<file path="src/rtl/axi_wr_arb_pkg.sv">
// Shared encodings for the two-master AXI write-burst arbiter.
package axi_wr_arb_pkg;

    typedef enum logic [1:0] {
        ST_IDLE = 2'd0,
        ST_ADDR = 2'd1,
        ST_DATA = 2'd2,
        ST_RESP = 2'd3
    } arb_state_t;

    localparam logic [1:0] BRESP_OKAY     = 2'b00;
    localparam logic [1:0] BRESP_SLVERR   = 2'b10;
    localparam logic [1:0] AXI_BURST_INCR = 2'b01;

endpackage

</file>
<file path="src/rtl/axi_write_burst_arbiter_rr_arb2.sv">
// Two-requester round-robin pick; last_grant is the index of the previous owner.
module rr_arb2 (
    input  logic [1:0] req,
    input  logic       last_grant,
    output logic [1:0] gnt
);

    always_comb begin
        gnt = req;
        if (req == 2'b11) begin
            gnt = last_grant ? 2'b01 : 2'b10;
        end
    end

endmodule

</file>
<file path="src/rtl/axi_write_burst_arbiter.sv">
// Shares one AXI4 write-burst slave between two masters, one whole transaction at a time,
// round-robin, and flags bursts whose wlast disagrees with the awlen beat count.
module axi_write_burst_arbiter
    import axi_wr_arb_pkg::*;
#(
    parameter int DATA_WIDTH = 32,
    parameter int ADDR_WIDTH = 32,
    parameter int LEN_WIDTH  = 8
) (
    input  logic                    aclk,
    input  logic                    areset,

    input  logic [ADDR_WIDTH-1:0]   s0_awaddr,
    input  logic [LEN_WIDTH-1:0]    s0_awlen,
    input  logic [2:0]              s0_awsize,
    input  logic [1:0]              s0_awburst,
    input  logic                    s0_awvalid,
    output logic                    s0_awready,
    input  logic [DATA_WIDTH-1:0]   s0_wdata,
    input  logic [DATA_WIDTH/8-1:0] s0_wstrb,
    input  logic                    s0_wlast,
    input  logic                    s0_wvalid,
    output logic                    s0_wready,
    output logic [1:0]              s0_bresp,
    output logic                    s0_bvalid,
    input  logic                    s0_bready,

    input  logic [ADDR_WIDTH-1:0]   s1_awaddr,
    input  logic [LEN_WIDTH-1:0]    s1_awlen,
    input  logic [2:0]              s1_awsize,
    input  logic [1:0]              s1_awburst,
    input  logic                    s1_awvalid,
    output logic                    s1_awready,
    input  logic [DATA_WIDTH-1:0]   s1_wdata,
    input  logic [DATA_WIDTH/8-1:0] s1_wstrb,
    input  logic                    s1_wlast,
    input  logic                    s1_wvalid,
    output logic                    s1_wready,
    output logic [1:0]              s1_bresp,
    output logic                    s1_bvalid,
    input  logic                    s1_bready,

    output logic [ADDR_WIDTH-1:0]   m_awaddr,
    output logic [LEN_WIDTH-1:0]    m_awlen,
    output logic [2:0]              m_awsize,
    output logic [1:0]              m_awburst,
    output logic                    m_awvalid,
    input  logic                    m_awready,
    output logic [DATA_WIDTH-1:0]   m_wdata,
    output logic [DATA_WIDTH/8-1:0] m_wstrb,
    output logic                    m_wlast,
    output logic                    m_wvalid,
    input  logic                    m_wready,
    input  logic [1:0]              m_bresp,
    input  logic                    m_bvalid,
    output logic                    m_bready,

    output logic [1:0]              grant,
    output logic                    len_err
);

    arb_state_t           state_q, state_d;
    logic [1:0]           grant_q, grant_d;
    logic                 last_grant_q, last_grant_d;
    logic [LEN_WIDTH-1:0] len_q, len_d;
    logic [LEN_WIDTH-1:0] beat_cnt_q, beat_cnt_d;
    logic                 len_err_q, len_err_d;
    logic [1:0]           arb_gnt;
    logic                 sel;
    logic                 final_beat;

    rr_arb2 u_rr_arb2 (
        .req        ({s1_awvalid, s0_awvalid}),
        .last_grant (last_grant_q),
        .gnt        (arb_gnt)
    );

    assign sel        = grant_q[1];
    assign final_beat = (beat_cnt_q == len_q);

    always_ff @(posedge aclk) begin
        if (areset) begin
            state_q      <= ST_IDLE;
            grant_q      <= 2'b00;
            last_grant_q <= 1'b1;
            len_q        <= '0;
            beat_cnt_q   <= '0;
            len_err_q    <= 1'b0;
        end else begin
            state_q      <= state_d;
            grant_q      <= grant_d;
            last_grant_q <= last_grant_d;
            len_q        <= len_d;
            beat_cnt_q   <= beat_cnt_d;
            len_err_q    <= len_err_d;
        end
    end

    // The burst always ends on the awlen count; a disagreeing wlast is only reported.
    always_comb begin
        state_d      = state_q;
        grant_d      = grant_q;
        last_grant_d = last_grant_q;
        len_d        = len_q;
        beat_cnt_d   = beat_cnt_q;
        len_err_d    = 1'b0;
        case (state_q)
            ST_IDLE: begin
                if (s0_awvalid || s1_awvalid) begin
                    grant_d = arb_gnt;
                    state_d = ST_ADDR;
                end
            end
            ST_ADDR: begin
                if (m_awvalid && m_awready) begin
                    len_d      = m_awlen;
                    beat_cnt_d = '0;
                    state_d    = ST_DATA;
                end
            end
            ST_DATA: begin
                if (m_wvalid && m_wready) begin
                    beat_cnt_d = beat_cnt_q + LEN_WIDTH'(1);
                    len_err_d  = (m_wlast != final_beat);
                    if (final_beat) begin
                        state_d = ST_RESP;
                    end
                end
            end
            ST_RESP: begin
                if (m_bvalid && m_bready) begin
                    last_grant_d = grant_q[1];
                    grant_d      = 2'b00;
                    state_d      = ST_IDLE;
                end
            end
            default: state_d = ST_IDLE;
        endcase
    end

    always_comb begin
        m_awaddr  = sel ? s1_awaddr  : s0_awaddr;
        m_awlen   = sel ? s1_awlen   : s0_awlen;
        m_awsize  = sel ? s1_awsize  : s0_awsize;
        m_awburst = sel ? s1_awburst : s0_awburst;
        m_wdata   = sel ? s1_wdata   : s0_wdata;
        m_wstrb   = sel ? s1_wstrb   : s0_wstrb;
        m_wlast   = sel ? s1_wlast   : s0_wlast;
        m_awvalid = (state_q == ST_ADDR) && (sel ? s1_awvalid : s0_awvalid);
        m_wvalid  = (state_q == ST_DATA) && (sel ? s1_wvalid  : s0_wvalid);
        m_bready  = (state_q == ST_RESP) && (sel ? s1_bready  : s0_bready);

        s0_awready = (state_q == ST_ADDR) && grant_q[0] && m_awready;
        s1_awready = (state_q == ST_ADDR) && grant_q[1] && m_awready;
        s0_wready  = (state_q == ST_DATA) && grant_q[0] && m_wready;
        s1_wready  = (state_q == ST_DATA) && grant_q[1] && m_wready;
        s0_bvalid  = (state_q == ST_RESP) && grant_q[0] && m_bvalid;
        s1_bvalid  = (state_q == ST_RESP) && grant_q[1] && m_bvalid;
        s0_bresp   = ((state_q == ST_RESP) && grant_q[0]) ? m_bresp : BRESP_OKAY;
        s1_bresp   = ((state_q == ST_RESP) && grant_q[1]) ? m_bresp : BRESP_OKAY;

        grant   = grant_q;
        len_err = len_err_q;
    end

endmodule
</file>
<file path="config.mk">
export PLATFORM = ihp-sg13g2
export DESIGN_NAME = axi_write_burst_arbiter
export DESIGN_NICKNAME = d
export VERILOG_FILES = /design/src/rtl/axi_wr_arb_pkg.sv /design/src/rtl/axi_write_burst_arbiter_rr_arb2.sv /design/src/rtl/axi_write_burst_arbiter.sv
export SDC_FILE = /design/constraint.sdc
export NUM_CORES = 1
export LEC_CHECK = 0
export BUFFER_PORTS_ARGS = -buffer_cell sg13g2_buf_2
export CAP_MARGIN = 20
export CORE_ASPECT_RATIO = 1.25
export CORE_MARGIN = 20
export CORE_UTILIZATION = 34
export DETAILED_ROUTE_END_ITERATION = 12
export PLACE_DENSITY = 0.79
export SLEW_MARGIN = 5
export SYNTH_ARGS = -nofsm -noshare
export SYNTH_HDL_FRONTEND = slang
export SYNTH_SLANG_ARGS = --single-unit
</file>
<file path="constraint.sdc">
create_clock -name aclk -period 1.1 [get_ports aclk]
set_input_delay 0.11 -clock aclk [delete_from_list [all_inputs] [get_ports aclk]]
set_output_delay 0.11 -clock aclk [all_outputs]
set_load 0.01 [all_outputs]
</file>
==> results of run 1 <==
area by class of cell:
type                    count  share of cell area, %
repair buffers            313                   43.5
multi-input cells         199                   37.7
tie cells                  22                   2.23
flip-flops and latches     22                   15.1
inverters                   4                  0.329
clock buffers               5                   1.01
clock inverters             2                  0.152
critical path: cells and delay by family (launching register included):
| family | cells | cell delay [ns] |
|---|---|---|
| flops | 1 | 0.24 |
| mux | 1 | 0.15 |
| xor+xnor | 1 | 0.08 |
| buf+inv | 1 | 0.10 |
| simple gates | 3 | 0.39 |
power by group through the flow:
stage	combinational, mW	sequential, mW	clock (mW)
2_1_floorplan	0.785	1.21	0
3_3_place_gp	1.36	1.21	0
6_report	1.59	1.20	0.340
5_1_grt	1.69	1.21	0.390
4_1_cts	1.46	1.20	0.356
3_5_place_dp	1.39	1.22	0
logic make-up after synthesis:
group	count (synthesis)	synth area share, %
xor gates and xnor gates	15	5.50
other	1	0.183
DFF	22	27.2
muxes	86	39.4
and+or+nand+nor	86	19.7
AOI/OAI and AO/OA	12	3.02
buffers and inverters	19	4.90
routing by layer:
| metal | vias to the layer above | track usage (%) | share of wire, % |
|---|---|---|---|
| Metal5 | - | 0 | 0 |
| Metal4 | 0 | 0.125 | 2.4 |
| Metal3 | 69 | 17.5 | 51 |
| Metal2 | 1256 | 22.8 | 47 |
| Metal1 | 1502 | - | - |
registers in the layout, summed over array words and instances (netlist names):
signal and count:
len_err 1, last_grant_q 1, beat_cnt_q 8, state_q 2, grant 2, len_q 8
repair_timing:
item,in CTS,in global routing
resized for setup,19,23
setup endpoints to repair,81,69
pin swaps,1,12
setup buffers,3,8
cell usage after synthesis, types with 3 or more instances:
| cell type | number | share of area [%] |
|---|---|---|
| and2_1 | 13 | 3.0 |
| and3_1 | 7 | 2.2 |
| buf_1 | 7 | 1.3 |
| buf_2 | 4 | 0.92 |
| buf_8 | 3 | 1.8 |
| dfrbpq_1 | 22 | 27 |
| inv_1 | 4 | 0.55 |
| mux2_1 | 85 | 39 |
| nand2_1 | 4 | 0.73 |
| nand3_1 | 10 | 2.3 |
| nand4_1 | 5 | 1.4 |
| nor2_1 | 27 | 4.9 |
| nor3_1 | 10 | 2.3 |
| o21ai_1 | 8 | 1.8 |
| xnor2_1 | 11 | 4.0 |
| xor2_1 | 4 | 1.5 |
metrics by stage:
step	setup WS, ns	TNS (ns)	cells
floorplan	0.0733	0	262
global placement	0.0432	0	549
detailed placement	-0.00747	-0.0126	549
CTS	-0.00874	-0.00874	559
global route	-0.0491	-0.444	567
finish	0.00844	0	567
cells in the final DEF (no fill, tap or decap), types with 4 or more instances in the layout:
cell type  count
xor2_1         4
nand3_1       10
nor3_1         9
buf_1         17
buf_8          5
nand4_1        5
tiehi         22
mux2_1        85
xnor2_1       11
buf_2        282
buf_16         6
and2_1        13
nand2_1        4
nor2_1        26
o21ai_1        8
buf_4          8
inv_1          5
and3_1         6
dfrbpq_1      21
how the worst max path moves through the flow:
stage          startpoint       endpoint  slack (ns)
3_3_place_gp     grant[1]   m_awaddr[16]        0.04
5_1_grt          grant[1]  beat_cnt_q[5]       -0.05
4_1_cts          grant[1]  beat_cnt_q[5]      -0.009
2_1_floorplan    grant[1]  beat_cnt_q[7]        0.07
6_report         grant[1]  beat_cnt_q[5]       0.008
3_5_place_dp     grant[1]   m_awaddr[17]      -0.007
==> results.json, run 1 <==
{
  "status": "complete, no violations",
  "final_antenna_net_count": 0,
  "synth-seq-cells": 22,
  "ir_worst_vdd_v": 0.00704,
  "routedWlPerCell_um": 30.6,
  "rsz0062_at_grt": "yes",
  "hold_path_depth": 2,
  "max_slew.worst_pin.slew_ns": 0.190,
  "worstReg2RegStart": "grant[1]",
  "die-area_sq_um": 21900,
  "power_density_nw_per_um2": 438,
  "drv_cap": 0,
  "cp-start-kind": "flip-flop",
  "slew_headroom_pct": 92.4,
  "die_x_um": 137,
  "nets": 744,
  "end_kind": "flip-flop",
  "required_ns": 1.16,
  "cts_sinks": 22,
  "grtUsageTotal_pct": 9.98,
  "core_sq_um": 11200,
  "yosysSeqAreaShare_pct": 27.2,
  "grt_pass1_wl_mm": 23.3,
  "slowest_stage": "dfrbpq_2",
  "tritoncts": "done",
  "wl_metal3_mm": 8.83,
  "internal_power_mw": 2.27,
  "fin_crit_sh_pct": 99.2,
  "wl_metal4_um": 423,
  "insertion_delay_ns": 0.19,
  "wl_mm": 17.4,
  "die_h_um": 161,
  "synth_flop_cell": "dfrbpq_1",
  "worstPathCellList": "buf_8 -> mux2_2 -> and3_2 -> and4_1 -> xnor2_1 -> nor2_2",
  "finalHoldViolations": 0,
  "period_minus_slack_ns": 1.09,
  "root_buffer": "buf_4",
  "vias": 2827,
  "final_core_utilization_pct": 63.6,
  "rr_endpoint": "beat_cnt_q[5]",
  "rrSetupSlack_ns": 0.008,
  "leakage_nw": 319,
  "grt_pass1_vias": 2914,
  "num_tap_cells": 0,
  "drv_slew": 0,
  "multi_input_area_sq_um": 2700,
  "placedInstanceArea_sq_um": 6680,
  "fillCellCount": 576,
  "h-tree-depth": 2,
  "skew_ns": 0.00288,
  "port_buffers": 274,
  "syn_inst": 241,
  "synth_area_sq_um": 3960,
  "via_per_inst": 4.99,
  "min_path_type": "in2reg",
  "holdPathEnd": "state_q[0]",
  "start_util_pct": 35.2,
  "cpPeakStageDelay_ns": 0.24,
  "power_mw": 3.13,
  "final_area_sq_um": 7160,
  "avgSynthCellArea_sq_um": 16.4,
  "numCtsBuffers": 5,
  "drt-metal2-wl_mm": 8.11,
  "place_hpwl_mm": 15.4,
  "path_class": "reg2reg",
  "gp_congestion": 0.673,
  "swShare_pct": 27.5,
  "ff_latch_area_sq_um": 1080,
  "drcViolationCount": 0,
  "crit_arrival_ns": 1.15,
  "antenna_found_initial": 0,
  "power_frac_clock_pct": 10.9,
  "critPathMaxFanout": 6,
  "fmax_ghz": 0.916,
  "final_layout_size_suffix_gt1_share_pct": 55.2,
  "cts_buffer_depth": 2,
  "whs_ns": 0.100,
  "area_growth_pct": 80.8,
  "diodes": 0,
  "pwr-share-comb_pct": 50.7,
  "path_clk_slew_ns": 0.04,
  "postCtsHoldBufs": 0,
  "sequentialPowerShare_pct": 38.4,
  "switching_power_mw": 0.862,
  "setup_viol": 0,
  "yosysUniqueCellTypes": 31,
  "reg2reg_depth": 6,
  "yosysWarnings": 1,
  "drv_fanout": 0,
  "std_cell_rows": 31,
  "hold_start": "areset",
  "io-pin-count": 275,
  "drt-pass1-iter-count": 4,
  "grt_max_degree": 9,
  "drtIter0Drc": 155,
  "gr-total-overflow": 0
}
Note: power is estimated with default switching activity, not from simulation.
==> inputs of run 2 (changes only) <==
CORE_UTILIZATION = 41   (was 34)
PLACE_DENSITY = 0.89   (was 0.79)
clock period = 1.4 ns   (was 1.1 ns; I/O delays follow)
==> run 2 against run 1 <==
  * Worst setup slack gained 0.082 ns
  * Highest routed layer unchanged
  * Combinational power decreased by 33%
  * Global-route usage is 1.5 points higher
  * Critical path depth shrank 2
  * Critical path type is now reg2out
  * Die area down 13%
  * Count of clock-buffer cells in the layout unchanged
  * Register-to-register slack better by 0.26 ns
  * Sequential power decreased by 21%
==> results.json, run 2 (synthesized netlist as in run 1, its figures left out) <==
{
  "grt_pass1_vias": 2792,
  "finalHoldViolations": 0,
  "layout_commonest_cell": "buf_2",
  "drcViolationCount": 0,
  "fmax_ghz": 0.763,
  "core_sq_um": 9250,
  "place_hpwl_mm": 15.5,
  "required_ns": 1.26,
  "vias": 2782,
  "hold_start": "areset",
  "root_buffer": "buf_4",
  "final_layout_size_suffix_gt1_share_pct": 52.9,
  "die-area_sq_um": 19200,
  "fin_cells": 548,
  "path_clk_slew_ns": 0.04,
  "start_util_pct": 42.8,
  "final_core_utilization_pct": 72.1,
  "ir_worst_vdd_v": 0.00268,
  "grtUsageTotal_pct": 11.5,
  "setup_tns_ns": 0,
  "diodes": 0,
  "power_density_nw_per_um2": 342,
  "rr_endpoint": "beat_cnt_q[7]",
  "crit_arrival_ns": 1.17,
  "placedInstanceArea_sq_um": 6580,
  "leakage_nw": 217,
  "nets": 725,
  "cts_buffer_depth": 2,
  "finalWorstSetupSlack_ns": 0.0900,
  "place_ws_ns": 0.216,
  "status": "complete, no violations",
  "critPathMaxFanout": 8,
  "layout_common_cells": "277 x buf_2, 85 x mux2_1, 27 x nor2_1",
  "setup_viol": 0,
  "antenna_found_initial": 0,
  "drtIter0Drc": 90,
  "gr-total-overflow": 0,
  "postCtsHoldBufs": 0,
  "reg2reg_depth": 5,
  "rsz0062_at_grt": "no",
  "hold_path_depth": 2,
  "max_slew.worst_pin.slew_ns": 0.300,
  "drt-pass1-iter-count": 4,
  "fin_crit_sh_pct": 93.6,
  "insertion_delay_ns": 0.19,
  "area_growth_pct": 68.4,
  "place_inst": 541,
  "cp-start-kind": "flip-flop",
  "skew_ns": 0.00667,
  "drv_cap": 0,
  "drv_slew": 0,
  "cts_sinks": 22,
  "period_minus_slack_ns": 1.31,
  "worstReg2RegStart": "state_q[0]",
  "startpoint": "grant[1]",
  "routedWlPerCell_um": 30.9,
  "cts_setup_buffers": 0,
  "rrSetupSlack_ns": 0.27,
  "io-pin-count": 275,
  "die_h_um": 150,
  "top_regs": "beat_cnt_q x8, len_q x8",
  "slew_headroom_pct": 88.0,
  "wl_mm": 16.9,
  "h-tree-depth": 2,
  "post_cts_resized": 0,
  "std_cell_rows": 28,
  "holdPathEnd": "state_q[0]",
  "via_per_inst": 5.08,
  "min_path_type": "in2reg",
  "whs_ns": 0.110,
  "path_class": "reg2out",
  "end_kind": "output port",
  "gp_congestion": 0.666,
  "power_mw": 2.28,
  "numCtsBuffers": 5,
  "final_area_sq_um": 6670,
  "drv_fanout": 0,
  "fillCellCount": 428,
  "die_x_um": 128,
  "grt_pass1_wl_mm": 23.2,
  "final_antenna_net_count": 0,
  "port_buffers": 274,
  "grt_max_degree": 9,
  "tritoncts": "done",
  "num_tap_cells": 0
}
-- run 2: cell types whose count changed in the layout (fill, tap and decap cells not counted), moves of 2 or more --
cell | before | now
buf_16 | 6 | 0
buf_4 | 8 | 6
buf_2 | 282 | 277
buf_8 | 5 | 0
-- run 2: final cells by class --
class,count,area [sq um],share of cell area (%)
clock buffers,5,72.6,1.09
multi-input cells,199,2680,40.2
repair buffers,294,2640,39.6
tie cells,22,160,2.39
flip-flops and latches,22,1080,16.2
inverters,4,21.8,0.326
clock inverters,2,10.9,0.163
-- run 2: power breakdown --
| part | switching [mW] | total [mW] | internal (mW) |
|---|---|---|---|
| Combinational | 0.471 | 1.06 | 0.593 |
| Clock | 0.138 | 0.274 | 0.136 |
| Sequential | 0.0302 | 0.947 | 0.917 |
| Total | 0.639 | 2.28 | 1.64 |
-- run 2: layer usage --
metal / wire [um] / GRT usage, % / vias up
Metal5: 0 / 0 / -
Metal4: 457 / 0 / 0
Metal3: 8630 / 19.9 / 80
Metal2: 7840 / 26.8 / 1242
Metal1: - / - / 1460
-- run 2: critical path, cell delays in order (launching register included) --
cell	delay, ns
dfrbpq_2	0.23
buf_1	0.19
buf_1	0.25
mux2_1	0.22
buf_2	0.09
-- run 2: how the worst max path moves through the flow --
stage                     to  slack, ns  cells past startpoint
5_1_grt          m_wdata[14]       0.02                      4
3_3_place_gp   beat_cnt_q[7]       0.28                      5
3_5_place_dp        len_q[6]       0.22                      6
2_1_floorplan  beat_cnt_q[7]       0.37                      7
6_report         m_wdata[14]       0.09                      4
4_1_cts           m_awlen[7]       0.02                      5
==> inputs of run 3 (changes only) <==
==> constraint.sdc (replaced) <==
create_clock -name aclk -period 1.4 [get_ports aclk]
set_input_delay 0.07 -clock aclk [delete_from_list [all_inputs] [get_ports aclk]]
set_output_delay 0.07 -clock aclk [all_outputs]
set_load 0.01 [all_outputs]
==> run 3 against run 2 <==
  * Global-route usage is 0.11 points higher
  * Via count up 0.43%
  * Worst hold slack got worse by 0.047 ns
==> results.json, run 3 (synthesized netlist as in run 1, its figures left out) <==
{
  "leakage_nw": 211,
  "grt_max_degree": 9,
  "vias": 2794,
  "cp-start-kind": "flip-flop",
  "place_hpwl_mm": 15.7,
  "h-tree-depth": 2,
  "top_regs": "beat_cnt_q x8, len_q x8",
  "io-pin-count": 275,
  "power_mw": 2.29,
  "layout_common_cells": "278 x buf_2, 85 x mux2_1, 27 x nor2_1",
  "std_cell_rows": 28,
  "max_slew.worst_pin.slew_ns": 0.227,
  "cpPeakStageDelay_ns": 0.24,
  "path_class": "reg2out",
  "gp_congestion": 0.687,
  "cts_setup_buffers": 0,
  "end_kind": "output port",
  "drv_fanout": 0,
  "fin_crit_sh_pct": 90.2,
  "wl_mm": 17.1,
  "min_path_type": "in2reg",
  "layout_commonest_cell": "buf_2",
  "die-area_sq_um": 19200,
  "final_core_utilization_pct": 71.9,
  "crit_arrival_ns": 1.19,
  "fmax_ghz": 0.792,
  "drv_cap": 0,
  "drv_slew": 0,
  "setup_tns_ns": 0,
  "grt_pass1_wl_mm": 23.2,
  "gr-total-overflow": 0,
  "period_minus_slack_ns": 1.26,
  "nets": 723,
  "area_growth_pct": 67.9,
  "drcViolationCount": 0,
  "die_h_um": 150,
  "worstPathCellList": "buf_2 -> buf_2 -> buf_1 -> mux2_1 -> buf_2",
  "drtIter0Drc": 146,
  "critPathMaxFanout": 8,
  "path_clk_slew_ns": 0.05,
  "grt_pass1_vias": 2829,
  "crit_top_cell": "buf_2",
  "root_buffer": "buf_4",
  "port_buffers": 274,
  "final_area_sq_um": 6650,
  "hold_path_depth": 2,
  "ir_worst_vdd_v": 0.00400,
  "skew_ns": 0.00527,
  "core_sq_um": 9250,
  "wl_metal4_um": 498,
  "reg2reg_depth": 5,
  "status": "complete, no violations",
  "start_util_pct": 42.8,
  "antenna_found_initial": 0,
  "numCtsBuffers": 5,
  "cts_sinks": 22,
  "grtUsageTotal_pct": 11.6,
  "routedWlPerCell_um": 31.3,
  "final_layout_size_suffix_gt1_share_pct": 53.1,
  "final_antenna_net_count": 0,
  "drt-metal2-wl_mm": 7.97,
  "placedInstanceArea_sq_um": 6560,
  "slew_headroom_pct": 90.9,
  "via_per_inst": 5.12,
  "wl_metal3_mm": 8.59,
  "power_density_nw_per_um2": 344,
  "num_tap_cells": 0,
  "required_ns": 1.33,
  "setup_viol": 0,
  "tritoncts": "done",
  "diodes": 0,
  "slowest_stage": "dfrbpq_2",
  "rsz0062_at_grt": "no",
  "finalHoldViolations": 0,
  "die_x_um": 128,
  "cts_buffer_depth": 2,
  "drt-pass1-iter-count": 4,
  "insertion_delay_ns": 0.19
}
-- run 3: final timing paths --
path / from / endpoint / slack [ns]
max: grant[1] / m_awaddr[7] / 0.14
min: areset / state_q[0] / 0.06
max reg2reg: state_q[0] / beat_cnt_q[7] / 0.31
min reg2reg: len_q[7] / len_q[7] / 0.33
-- run 3: critical path, delay by kind of cell (launching register included) --
kind | cells | cell delay, ns
DFF | 1 | 0.24
muxes | 1 | 0.20
buffers and inverters | 4 | 0.56
-- run 3: area by class of cell --
cell class              instances  area (sq um)
multi-input cells             199          2680
repair buffers                292          2620
fillers                       463          2600
flip-flops and latches         22          1080
tie cells                      22           160
clock buffers                   5          72.6
inverters                       4          21.8
clock inverters                 2          10.9
-- run 3: routing by layer --
metal	part of all wire, %	vias to the layer above	global-route usage (%)
Metal5	0.012	-	0
Metal4	2.9	2	0.0745
Metal3	50	93	20.1
Metal2	47	1245	27.0
Metal1	-	1454	-
-- run 3: per-stage QoR --
step                      setup WS (ns)  cells  hold WS (ns)
after detailed placement          0.164    539         0.272
after floorplan                   0.373    262         0.129
final                             0.138    546        0.0626
after CTS                        0.0571    546        0.0651
after global placement            0.226    539         0.264
after global routing             0.0693    546        0.0754
-- run 3: power breakdown --
group / total [mW] / switching (mW) / internal [mW]
Sequential: 0.947 / 0.0310 / 0.916
Clock: 0.278 / 0.142 / 0.136
Combinational: 1.06 / 0.473 / 0.589
Total: 2.29 / 0.646 / 1.64
-- run 3: timing repair --
item                                    CTS  global route
hold buffers                              0             0
endpoints found under the setup margin    8             8
gates resized for setup                   2             2
